<file path="config.mk">
export PLATFORM = asap7
export DESIGN_NAME = fetch_queue
export DESIGN_NICKNAME = d
export VERILOG_FILES = /design/src/rtl/fetch_queue.sv
export SDC_FILE = /design/constraint.sdc
export NUM_CORES = 1
export LEC_CHECK = 0
export ABC_AREA = 0
export BUFFER_PORTS_ARGS = -buffer_cell BUFx2_ASAP7_75t_R
export CORE_MARGIN = 1
export CORE_UTILIZATION = 39
export CORNER = WC
export CTS_BUF_LIST = BUFx16f_ASAP7_75t_R
export CTS_CLUSTER_DIAMETER = 15
export DETAILED_ROUTE_END_ITERATION = 7
export MAX_ROUTING_LAYER = M5
export PLACE_DENSITY = 0.58
export SYNTH_ARGS = -nofsm -noshare
export SYNTH_HDL_FRONTEND = slang
export SYNTH_SLANG_ARGS = --single-unit
</file>
<file path="constraint.sdc">
# times in ps, capacitances in fF
create_clock -name clk -period 340 [get_ports clk]
set_input_delay 34 -clock clk [delete_from_list [all_inputs] [get_ports clk]]
set_output_delay 34 -clock clk [all_outputs]
set_load 1 [all_outputs]
</file>
<file path="src/rtl/fetch_queue.sv">
// Fetch-to-decode instruction queue: circular FIFO of {pc, instr} pairs with flush.
// Optional empty-queue pass-through is enabled by defining FETCHQ_BYPASS_EN.
module fetch_queue #(
  parameter int DEPTH   = 4,
  parameter int PC_W    = 32,
  parameter int INSTR_W = 32
) (
  input  logic                     clk,
  input  logic                     rst,
  input  logic                     flush,
  input  logic                     push_valid,
  output logic                     push_ready,
  input  logic [PC_W-1:0]          push_pc,
  input  logic [INSTR_W-1:0]       push_instr,
  output logic                     pop_valid,
  input  logic                     pop_ready,
  output logic [PC_W-1:0]          pop_pc,
  output logic [INSTR_W-1:0]       pop_instr,
  output logic [$clog2(DEPTH):0]   count
);

  localparam int PTR_W = $clog2(DEPTH);
  localparam int CNT_W = PTR_W + 1;
  localparam logic [CNT_W-1:0]   FULL = CNT_W'(DEPTH);
  localparam logic [INSTR_W-1:0] NOP  = INSTR_W'(32'h0000_0013);

  logic [PC_W-1:0]    mem_pc    [DEPTH];
  logic [INSTR_W-1:0] mem_instr [DEPTH];
  logic [PTR_W-1:0]   rd_ptr;
  logic [PTR_W-1:0]   wr_ptr;
  logic               stored_valid;
  logic               bypass;
  logic               push_fire;
  logic               pop_fire;
  logic               wr_en;
  logic               rd_en;

  // Handshake: a transfer happens on a rising edge where valid & ready are both
  // high; ready never depends on the partner's valid, and push_ready is derived
  // from registered occupancy only, so a pop cannot free a slot for the same cycle.
  assign push_ready   = (count != FULL);
  assign stored_valid = (count != '0);

`ifdef FETCHQ_BYPASS_EN
  assign bypass = !stored_valid && push_valid && !flush;
`else
  assign bypass = 1'b0;
`endif

  always_comb begin
    pop_valid = stored_valid | bypass;
    pop_pc    = '0;
    pop_instr = NOP;
    if (bypass) begin
      pop_pc    = push_pc;
      pop_instr = push_instr;
    end else if (stored_valid) begin
      pop_pc    = mem_pc[rd_ptr];
      pop_instr = mem_instr[rd_ptr];
    end
  end

  assign push_fire = push_valid & push_ready;
  assign pop_fire  = pop_valid & pop_ready;
  // A bypassed entry consumed in the same cycle never touches storage.
  assign wr_en     = push_fire & ~flush & ~(bypass & pop_ready);
  assign rd_en     = pop_fire & stored_valid & ~flush;

  always_ff @(posedge clk or posedge rst) begin
    if (rst) begin
      rd_ptr <= '0;
      wr_ptr <= '0;
      count  <= '0;
    end else if (flush) begin
      rd_ptr <= '0;
      wr_ptr <= '0;
      count  <= '0;
    end else begin
      if (wr_en) wr_ptr <= wr_ptr + PTR_W'(1);
      if (rd_en) rd_ptr <= rd_ptr + PTR_W'(1);
      case ({wr_en, rd_en})
        2'b10:   count <= count + CNT_W'(1);
        2'b01:   count <= count - CNT_W'(1);
        default: count <= count;
      endcase
    end
  end

  always_ff @(posedge clk) begin
    if (wr_en) begin
      mem_pc[wr_ptr]    <= push_pc;
      mem_instr[wr_ptr] <= push_instr;
    end
  end

endmodule

</file>
After elaboration in Yosys (flattened, before gate mapping)
Memory sizes are Yosys's and may differ from the RTL's.
Index checks and enable logic that the tools add are counted.
{"block": "word_totals", "n_memories": 2, "output_inout_bits": 69, "input_bits": 69, "regBits": 7, "ram_bits": 256}
{"memory": "mem_instr", "depth": 4, "width": 32, "rd": 1, "rd_clocked_by_memory_dff": 0, "wr": 1, "line_no": "28", "text": "logic [INSTR_W-1:0] mem_instr [DEPTH];"}
{"memory": "mem_pc", "depth": 4, "width": 32, "rd": 1, "rd_clocked_by_memory_dff": 0, "wr": 1, "line_no": "27", "text": "logic [PC_W-1:0] mem_pc [DEPTH];"}
{"block": "op_classes", "n_addsub": 4, "n_bitwise": 6, "reduce_logical": 4, "n_mux": 10, "eq_ne": 3}
{"cell": "$mux 32", "count": 2}
{"cell": "$mux 2", "count": 4}
{"cell": "$pmux 3 s2", "count": 1}
{"cell": "$reduce_bool 3->1", "count": 2}
{"cell": "$and 1x1->1", "count": 5}
{"cell": "$add 2x1->2 const B", "count": 2}
{"cell": "$reduce_bool 2->1", "count": 2}
{"cell": "$add 3x1->3 const B", "count": 1}
{"cell": "$mux 3", "count": 1}
{"cell": "$ne 3x3->1 const B", "count": 1}
{"cell": "$sub 3x1->3 const B", "count": 1}
{"cell": "$eq 2x1->1 const B", "count": 1}
{"cell": "$eq 2x2->1 const B", "count": 1}
{"cell": "$mux 1", "count": 2}
{"cell": "$not 1->1", "count": 1}

Logic depth before layout (Yosys ltp)
Gate-level depths: netlist of the first run.
{"block": "depth", "ltp_word": 7, "ltp_mapped": 7}

Least setup slack after synthesis of the first run
OpenSTA, ideal clock, no wires.
{"block": "synth_path", "kind": "flip-flop to flip-flop", "startpoint": "reg count[1]", "endpoint": "mem mem_pc[2][17]", "arrival_ps": 358.3, "setup_slack_ps": -46.4, "stages_incl_launch_ff": 8, "synth_period_minus_slack_ps": 386.4, "path_cell_list": "DFFASRHQNx1 > INVx3 > OR3x1 > BUFx6f > BUFx4f > BUFx2 > AOI21x1 > AO21x2"}
{"block": "synth_via", "elab_chain_len": 5}
{"element": "start: declaration", "line_no": "19", "text": "output logic [$clog2(DEPTH):0] count"}
{"element": "start signal: assignment", "line_no": "82", "text": "2'b10: count <= count + CNT_W'(1);"}
{"element": "start signal: assignment", "line_no": "83", "text": "2'b01: count <= count - CNT_W'(1);"}
{"element": "start signal: assignment", "line_no": "84", "text": "default: count <= count;"}
{"element": "$ne 3x3->1", "line_no": "41", "text": "assign push_ready = (count != FULL);"}
{"element": "$and 1x1->1", "line_no": "63", "text": "assign push_fire = push_valid & push_ready;"}
{"element": "$and 1x1->1", "line_no": "66", "text": "assign wr_en = push_fire & ~flush & ~(bypass & pop_ready);"}
{"element": "$mux 1", "line_no": "90", "text": "if (wr_en) begin"}
{"element": "$mux 1 (not written as such)", "line_no": "91", "text": "mem_pc[wr_ptr] <= push_pc;"}
{"element": "end: declaration", "line_no": "27"}
Every way passes these cells.

Worst setup path in the final report of the first run
{"block": "layout_path", "startpoint": "reg rd_ptr[0]", "endpoint": "out pop_pc[15]"}
{"block": "layout_via", "elab_chain_len": 2}
{"element": "start: declaration", "line_no": "29", "text": "logic [PTR_W-1:0] rd_ptr;"}
{"element": "start signal: assignment", "line_no": "80", "text": "if (rd_en) rd_ptr <= rd_ptr + PTR_W'(1);"}
{"element": "$mem_v2 4x32"}
{"element": "$mux 32", "line_no": "57", "text": "end else if (stored_valid) begin"}
{"element": "end: declaration", "line_no": "17", "text": "output logic [PC_W-1:0] pop_pc,"}
Every way passes these cells.

==> flow_summary.ini, run 1 <==
[run_status]
status = complete, but fails checks
violations = negative setup slack

[min_path]
hold-path-cell-count = 3
min_path_type = in2reg

[synth]
postSynthAreaPerCell_um2 = 0.133
synth.yosys.seq_area_share_pct = 41.4
synth_ff_type = DFFHQNx1
synth.ff_latch_count = 263
yosys_warnings = 1
synth.top_cells.by_area = DFFHQNx1 (40%), AOI21x1 (12%), OA211x2 (8.0%), AO21x2 (6.8%), AO21x1 (6.2%)
post_synth_inst_count = 1405
post_synth_instance_area_um2 = 187
synthDominantCellAreaShare_pct = 40.0
synth-async-reset-ratio_pct = 2.66
synth_top_cell_by_area = DFFHQNx1
synth_cell_types = 28

[routing]
dr.first_iter.drc_count = 267
detail_route.vias_per_cell = 7.55
detail_route.first_pass.iterations = 4
drc_errors = 0
detail_route.wirelength_mm = 5.05
route.vias.total = 14500
wl_per_cell_um = 2.63
ant_nets = 0

[die]
die_width_um = 23.9
initial_utilization_pct = 39.6
die-area_um2 = 570
die_height_um = 23.9
std_cell_rows = 80
core_area_um2 = 471
ios = 138

[timing]
hold_violations = 0
timing.max_slew.rel_slack_pct = 63.4
unrepaired_setup_endpoints_after_global_routing = yes
timing.final.setup_violations = 326
postLayoutSetupSlackWorst_ps = -139
fmax_mhz = 2090
final_period_minus_worst_setup_slack_ps = 479
clock_skew_ps = 7.66
timing_max_transition_violations_final = 0
tightestPinTransition_ps = 117
timing.final.crit_share_pct = 141

[critical_path]
crit_type = reg2out
timing.reg2reg.worst_path_depth = 10
endpoint_kind = primary output
crit_path_arrival_time_ps = 445
crit_path_start_kind = register
r2r_setup_slk_ps = -79
cp_max_fo = 9
required_ps = 306

[cells_and_area]
final_net_count = 1822
layout.cell_area.non_filler_um2 = 242
post_route_cells_drive_above_1_share_pct = 47.0
final_cells = 1923
layout.core_utilization_pct = 51.4
layout-area-overhead-vs-synth_pct = 29.9
number_of_diodes = 0

[cts]
h-tree-depth = 1
worst_skew_pair.late_latency_ps = 96
tritoncts = done
tritoncts.num_buffers = 17
clkTransAtPathRegs_ps = 22
clock-root-buffer = BUFx16f
tritoncts_num_sinks = 263
clock_tree.buffer_depth = 3

[grt]
maximum_number_of_pins_on_one_net_before_global_route_repair = 40
gr-usage-all-layers_pct = 12.3
grt.overflow.total = 0
grt_pass1_wl_mm = 6.83
first_global_vias = 12400

[flow_run]
cap_violations = 0

[placement]
placed_cells_incl_taps = 1686
placed_wire_length_estimate_mm = 2.89
postPlaceCellArea_um2 = 201
port-buffer-count = 137
place.gp.congestion = 0.583

[pwr]
cellPowerDensity_nw_per_um2 = 10000
leakagePower_nw = 3780
irDropWorstVdd_mv = 6.54
[placed cells by master, fill, tap and decap left out, types with 3 or more instances in the layout]
| master | synthesis | routed |
|---|---|---|
| BUFx3 | 21 | 60 |
| BUFx16f | 0 | 20 |
| AND4x1 | 4 | 3 |
| OR3x1 | 5 | 5 |
| AND3x1 | 71 | 69 |
| BUFx2 | 82 | 213 |
| INVx1 | 137 | 133 |
| AND2x4 | 0 | 3 |
| INVx3 | 3 | 10 |
| DFFASRHQNx1 | 7 | 7 |
| OA21x2 | 63 | 63 |
| AOI21x1 | 195 | 195 |
| DFFHQNx1 | 256 | 256 |
| BUFx6f | 2 | 78 |
| BUFx12f | 19 | 86 |
| INVx2 | 0 | 6 |
| NAND2x1 | 129 | 121 |
| AO21x2 | 125 | 125 |
| AO21x1 | 133 | 133 |
| OA211x2 | 128 | 128 |
| BUFx4f | 9 | 9 |
| TIEHIx1 | 1 | 7 |
| NAND2x2 | 1 | 9 |
| AND2x6 | 3 | 3 |
[final timing paths]
| check | endpoint | startpoint |
|---|---|---|
| worst max register to register | mem_instr[3][4]$_DFFE_PP_ | count[0]$_DFFE_PP0P_ |
| worst max-delay path | pop_pc[15] | rd_ptr[0]$_DFFE_PP0P_ |
| min in group asynchronous | wr_ptr[1]$_DFFE_PP0P_ | rst |
| worst min-delay path | mem_pc[0][31]$_DFFE_PP_ | push_pc[31] |
| max in group asynchronous | count[0]$_DFFE_PP0P_ | rst |
| worst min register to register | mem_pc[1][4]$_DFFE_PP_ | mem_pc[1][4]$_DFFE_PP_ |
[kinds of logic after synthesis]
group | synth area share [%]
buf+inv | 10.9
flops | 41.4
compound gates | 36.9
xor+xnor | 0.172
simple gates | 10.6
other cells | 0.0234
[state kept, by name, indices dropped and copies added, names as in the netlist]
register	count
count	3
mem_instr	128
mem_pc	128
rd_ptr	2
wr_ptr	2
[layer usage]
layer  global-route usage, %  wire length, um  vias up  share of wire, %
M6                         -                0        0                 0
M7                         -                0        -                 0
M2                      23.9             2130     8139                42
M3                      18.7             2390      779                47
M1                         -                -     5506                 -
M4                      1.69              410       97               8.1
M5                      1.39              116        0               2.3
[synthesized netlist by cell type, types with 2 or more instances]
master	number
DFFHQNx1	256
AOI21x1	195
INVx1	137
AO21x1	133
NAND2x1	129
OA211x2	128
AO21x2	125
BUFx2	82
AND3x1	71
OA21x2	63
BUFx3	21
BUFx12f	19
BUFx4f	9
DFFASRHQNx1	7
OR3x1	5
AND4x1	4
AND2x6	3
INVx3	3
AND2x2	2
BUFx6f	2
NOR3x1	2
OAI21x1	2
XNOR2x2	2
[worst max-delay path, stage by stage (launching register included)]
cell	delay [ps]
DFFASRHQNx1	87
BUFx6f	41
BUFx3	41
BUFx6f	35
NAND2x1	16
OA211x2	54
OA21x2	40
BUFx2	32
[stage by stage]
stage                     total power, W  hold slack (ps)  setup WS (ps)  setup TNS [ps]
after floorplan                  0.00174             28.5          -34.0           -7749
after global placement           0.00182             71.4          -35.6           -6986
after detailed placement         0.00182             71.6          -36.3           -7152
after CTS                        0.00240           0.0111           -140          -24728
after global routing             0.00250          -0.0464           -151          -28994
final                            0.00242             3.50           -139          -25417
[area by class of cell]
class	instances	area [um2]
Clock buffer	18	5.77
Clock inverter	11	0.773
Fill cell	2382	229
Inverter	140	6.34
Multi-Input combinational cell	871	90.1
Sequential cell	263	77.3
Tap cell	160	4.67
Tie cell	7	0.306
Timing Repair Buffer	453	57.2
[repair_timing]
item,4_1_cts,5_1_grt
setup endpoints to repair,326,329
hold endpoints to repair,267,4
pin swaps,19,64
setup buffers,16,38
hold buffers,93,4
gates cloned,10,58
resized for setup,92,288
[power by group]
part           total, W  switching [W]  internal, W  leakage (nW)
Clock          0.000563       0.000269     0.000294           138
Combinational  0.000642       0.000242     0.000397          2840
Sequential      0.00122       0.000146      0.00107           810
Total           0.00242       0.000658      0.00176          3780
(Power assumes the default switching activity.)
==> run 2: changes to the inputs <==
CTS_CLUSTER_SIZE = 10   (was default)
HOLD_SLACK_MARGIN = 5.0   (was default)
==> run 2 against run 1 <==
Compared with the run above: sequential cell count did not move; clock skew increased by 3.9 ps; die area did not move; clock power increased by 39%; worst hold slack better by 5.6 ps; worst setup slack lost 8.1 ps; register-to-register slack got worse by 30 ps; count of clock-buffer cells in the layout grew 13; highest routed layer unchanged; utilization is 1.5 points higher; the flow still finishes with violations (negative setup slack); global-route usage grew 0.20 points; first-iteration DRC count up 2.2%.
==> flow_summary.ini, run 2 (same netlist as run 1, synthesis figures left out) <==
[run_status]
status = complete, but fails checks
violations = negative setup slack

[grt]
grt_pass1_wl_mm = 6.98
maximum_number_of_pins_on_one_net_before_global_route_repair = 40
grt.overflow.total = 0
first_global_vias = 12800
gr-usage-all-layers_pct = 12.4

[cells_and_area]
post_route_cells_drive_above_1_share_pct = 49.0
layout.cells.most_common_list = BUFx2 (300), DFFHQNx1 (256), AOI21x1 (195), INVx1 (138), AO21x1 (133)
layout.cells.most_common = BUFx2
fillers = 2408
layout-area-overhead-vs-synth_pct = 33.8
final_net_count = 1904
layout.cell_area.non_filler_um2 = 250
number_of_diodes = 0
reg_top3 = mem_instr: 128 flops, mem_pc: 128 flops, count: 3 flops

[critical_path]
cpMostUsedCell = BUFx6f
cp_max_fo = 9
required_ps = 306
critPathTopFamily = buffers and inverters
crit_path_start_kind = register
crit_path_arrival_time_ps = 453
endpoint_kind = primary output
crit_type = reg2out
timing.critical_path.slowest_stage_cell = DFFASRHQNx1
path_cells = BUFx6f -> BUFx3 -> BUFx6f -> NAND2x1 -> OA211x2 -> OA21x2 -> BUFx2
critical_path.n_buffers_inverters = 4
slowest_delay_ps = 85

[pwr]
leakagePower_nw = 3850
cellPowerDensity_nw_per_um2 = 10700
power.share.switching_pct = 25.7
power_frac_comb_pct = 24.7
irDropWorstVdd_mv = 6.48
internal_power_w = 0.00197
switching_power_w = 0.000685
clock_power_share_pct = 29.3
power_frac_seq_pct = 46.0

[timing]
timing.final.setup_violations = 329
whs_ps = 9.05
postLayoutSetupSlackWorst_ps = -147
timing.final.crit_share_pct = 143
unrepaired_setup_endpoints_after_global_routing = yes
timing.max_slew.rel_slack_pct = 63.1
final_period_minus_worst_setup_slack_ps = 487
timing_max_transition_violations_final = 0
tightestPinTransition_ps = 118
clock_skew_ps = 11.6
fmax_mhz = 2050
hold_violations = 0
setup-tns-final_ps = -30779

[cts]
clock-root-buffer = BUFx16f
clock_tree.buffer_depth = 3
h-tree-depth = 1
worst_skew_pair.late_latency_ps = 109
tritoncts.num_buffers = 30
tritoncts = done
clkTransAtPathRegs_ps = 17
tritoncts_num_sinks = 263

[die]
die_width_um = 23.9
die_height_um = 23.9
std_cell_rows = 80
die-area_um2 = 570
initial_utilization_pct = 39.6
core_area_um2 = 471
ios = 138

[routing]
detail_route.vias_per_cell = 7.39
route.m3.wl_mm = 2.47
detail_route.first_pass.iterations = 3
drt-m2-wl_mm = 2.09
route.vias.total = 14800
drc_errors = 0
dr.first_iter.drc_count = 273
wl_per_cell_um = 2.56
ant_nets = 0
m4_wirelength_um = 417
detail_route.wirelength_mm = 5.11

[placement]
postPlaceCellArea_um2 = 201
port-buffer-count = 137
place.gp.congestion = 0.583
placed_wire_length_estimate_mm = 2.89

[flow_run]
cap_violations = 0

[min_path]
min_path_type = in2reg
==> run 2: cell count changes in the layout (fill, tap and decap cells not counted), sizes merged <==
| cell | before | now |
|---|---|---|
| INV | 151 | 145 |
| BUF | 471 | 553 |
==> run 2: layout make-up <==
cell class	instances	area (um2)	share of cell area, %
multi-input combinational	871	90.1	36.1
sequential	263	77.3	31.0
timing repair buffer	522	60.7	24.3
clock buffer	31	9.94	3.98
inverter	140	6.33	2.53
tap	160	4.67	1.87
tie	7	0.306	0.123
clock inverter	5	0.292	0.117
==> run 2: power by group through the flow <==
stage / Combinational, W / Clock, W / Sequential [W]
2_1_floorplan: 0.000510 / 0 / 0.00123
3_3_place_gp: 0.000579 / 0 / 0.00124
3_5_place_dp: 0.000585 / 0 / 0.00124
4_1_cts: 0.000620 / 0.000787 / 0.00122
5_1_grt: 0.000695 / 0.000811 / 0.00124
6_report: 0.000657 / 0.000780 / 0.00123
==> run 2: stage by stage <==
step           worst slack [ps]  std cells  total power [W]  utilization, %
4_1_cts                    -150       1915          0.00263            48.4
5_1_grt                    -161       1999          0.00275            53.0
2_1_floorplan             -34.0       1411          0.00174               -
3_3_place_gp              -35.6       1686          0.00182            42.6
3_5_place_dp              -36.3       1686          0.00182            42.6
6_report                   -147       1999          0.00266            53.0
==> run 2: worst min-delay path, cell delays in order <==
cell and delay (ps):
BUFx2 23, BUFx2 28, AND3x1 22, AO21x1 26
==> run 2: layer usage <==
layer	GRT usage (%)	part of all wire, %	up-vias
M1	-	-	5664
M2	23.9	41	8185
M3	19.2	48	797
M4	1.72	8.2	118
M5	1.63	2.7	0
M6	-	0	0
M7	-	0	-
==> run 2: timing repair <==
action / 4_1_cts / 5_1_grt
hold buffers: 176 / 3
endpoints found under the hold margin: 269 / 3
resized for setup: 63 / 293
setup buffers: 14 / 31
endpoints found under the setup margin: 327 / 329
pin swaps: 21 / 65
cloned: 4 / 57
==> run 2: worst paths after layout <==
check                                          start                         to  slack (ps)  depth (start not counted)
max reg2reg                     count[0]$_DFFE_PP0P_    mem_pc[1][24]$_DFFE_PP_        -109                         10
max                            rd_ptr[0]$_DFFE_PP0P_                 pop_pc[15]        -147                          7
max in group asynchronous                        rst      rd_ptr[0]$_DFFE_PP0P_         230                          6
min reg2reg                mem_instr[1][0]$_DFFE_PP_  mem_instr[1][0]$_DFFE_PP_          95                          2
min                                      push_pc[23]    mem_pc[1][23]$_DFFE_PP_           9                          4
min in group asynchronous                        rst      wr_ptr[1]$_DFFE_PP0P_          29                          5
==> run 3: changes to the inputs <==
PLACE_DENSITY = 0.56   (was 0.58)
clock period = 595 ps   (was 340 ps; I/O delays follow)
==> run 3 against run 2 <==
Compared with the run above: the flow now finishes without violations; critical path depth is 1 lower; cell count is 15% lower; die area stayed put; sequential cell count stayed put.
==> flow_summary.ini, run 3 (same netlist as run 1, synthesis figures left out) <==
[run_status]
status = finished, final reports clean

[critical_path]
timing.critical_path.slowest_stage_cell = DFFASRHQNx1
path_cells = BUFx6f -> BUFx3 -> NAND2x1 -> OA211x2 -> OA21x2 -> BUFx2
critical_path.n_buffers_inverters = 3
required_ps = 536
slowest_delay_ps = 91
crit_path_arrival_time_ps = 519
endpoint_kind = primary output
crit_path_start_kind = register
critPathTopFamily = buffers and inverters
cp_max_fo = 34
crit_type = reg2out

[cts]
tritoncts_num_sinks = 263
clkTransAtPathRegs_ps = 16
clock_tree.buffer_depth = 3
h-tree-depth = 1
tritoncts = done
clock-root-buffer = BUFx16f
worst_skew_pair.late_latency_ps = 106
tritoncts.num_buffers = 30

[grt]
first_global_vias = 11900
gr-usage-all-layers_pct = 11.7
grt_pass1_wl_mm = 6.49
grt.overflow.total = 0
maximum_number_of_pins_on_one_net_before_global_route_repair = 71

[routing]
detail_route.first_pass.iterations = 4
drc_errors = 0
route.vias.total = 12900
route.m3.wl_mm = 2.06
drt-m2-wl_mm = 1.80
ant_nets = 0
detail_route.vias_per_cell = 7.58
detail_route.wirelength_mm = 4.29
wl_per_cell_um = 2.51
m4_wirelength_um = 301
dr.first_iter.drc_count = 223

[cells_and_area]
layout.cells.most_common = DFFHQNx1
final_net_count = 1614
post_route_cells_drive_above_1_share_pct = 38.6
fillers = 2372
final_cells = 1707
number_of_diodes = 0
reg_top3 = mem_instr: 128 flops, mem_pc: 128 flops, count: 3 flops
layout.cells.most_common_list = DFFHQNx1 (256), BUFx2 (213), AOI21x1 (195), INVx1 (137), AO21x1 (133)
layout-area-overhead-vs-synth_pct = 10.4

[timing]
timing.final.setup_violations = 0
timing_max_transition_violations_final = 0
unrepaired_setup_endpoints_after_global_routing = yes
timing.max_slew.rel_slack_pct = 20.4
clock_skew_ps = 10.9
final_period_minus_worst_setup_slack_ps = 578
hold_violations = 0
fmax_mhz = 1730
tightestPinTransition_ps = 255
timing.final.crit_share_pct = 97.2

[die]
std_cell_rows = 80
die_width_um = 23.9
die_height_um = 23.9
core_area_um2 = 471
ios = 138
initial_utilization_pct = 39.6
die-area_um2 = 570

[pwr]
switching_power_w = 0.000375
power_frac_seq_pct = 47.4
leakagePower_nw = 2500
cellPowerDensity_nw_per_um2 = 7140
power.share.switching_pct = 25.5
irDropWorstVdd_mv = 3.22
clock_power_share_pct = 30.2
power_frac_comb_pct = 22.5
internal_power_w = 0.00109
design_power_total_w = 0.00147

[placement]
port-buffer-count = 137
placed_wire_length_estimate_mm = 2.37
placed_cells_incl_taps = 1602
place.gp.congestion = 0.564

[flow_run]
cap_violations = 0

[min_path]
min_path_type = in2reg
[run 3: final timing paths]
check	startpoint	endpoint	slack, ps	cells after the start
max reg2reg	count[1]$_DFFE_PP0P_	mem_pc[1][3]$_DFFE_PP_	102	6
min reg2reg	mem_pc[1][19]$_DFFE_PP_	mem_pc[1][19]$_DFFE_PP_	97	2
max	rd_ptr[0]$_DFFE_PP0P_	pop_instr[9]	17	6
min in group asynchronous	rst	rd_ptr[0]$_DFFE_PP0P_	35	4
min	flush	count[1]$_DFFE_PP0P_	16	3
max in group asynchronous	rst	wr_ptr[0]$_DFFE_PP0P_	527	4
[run 3: layer usage]
| metal | vias up | global-route usage [%] | share of wire (%) |
|---|---|---|---|
| M4 | 110 | 1.80 | 7.0 |
| M7 | - | - | 0 |
| M3 | 567 | 18.4 | 48 |
| M1 | 5079 | - | - |
| M5 | 0 | 1.78 | 2.8 |
| M6 | 0 | - | 0 |
| M2 | 7175 | 21.4 | 42 |
[run 3: area by class of cell]
class	instances	area (um2)	share of cell area, %
well taps	160	4.67	2.26
multi-input cells	868	89.0	43.2
clock buffers	31	9.94	4.83
tie cells	7	0.306	0.149
repair buffers	235	18.4	8.92
flip-flops and latches	263	77.3	37.5
inverters	140	6.25	3.04
clock inverters	3	0.204	0.0991
[run 3: repair_timing]
| action | in CTS | in global routing |
|---|---|---|
| resized for setup | 0 | 6 |
| setup endpoints to repair | 0 | 26 |
| setup buffers | 0 | 4 |
| hold buffers | 67 | 0 |
| hold endpoints to repair | 208 | 0 |
[run 3: worst min-delay path, stage by stage]
cell     delay, ps
BUFx2           21
BUFx2           41
AOI21x1         19
[run 3: per-stage QoR]
stage               utilization (%)  worst slack (ps)  area, um2  TNS [ps]  hold WS, ps
finish                         43.7              16.7        206         0         15.5
global route                   43.7             -6.86        206     -52.7         12.7
CTS                            43.6              8.99        206         0         10.9
detailed placement             40.4               109        191         0         96.0
global placement               40.4               116        191         0         96.0
floorplan                         -               207        187         0         54.0
[run 3: power by group through the flow]
stage / Clock [W] / Combinational, W / Sequential, W
floorplan: 0 / 0.000290 / 0.000701
global placement: 0 / 0.000322 / 0.000706
detailed placement: 0 / 0.000325 / 0.000708
CTS: 0.000448 / 0.000332 / 0.000698
global route: 0.000466 / 0.000351 / 0.000705
finish: 0.000444 / 0.000331 / 0.000697
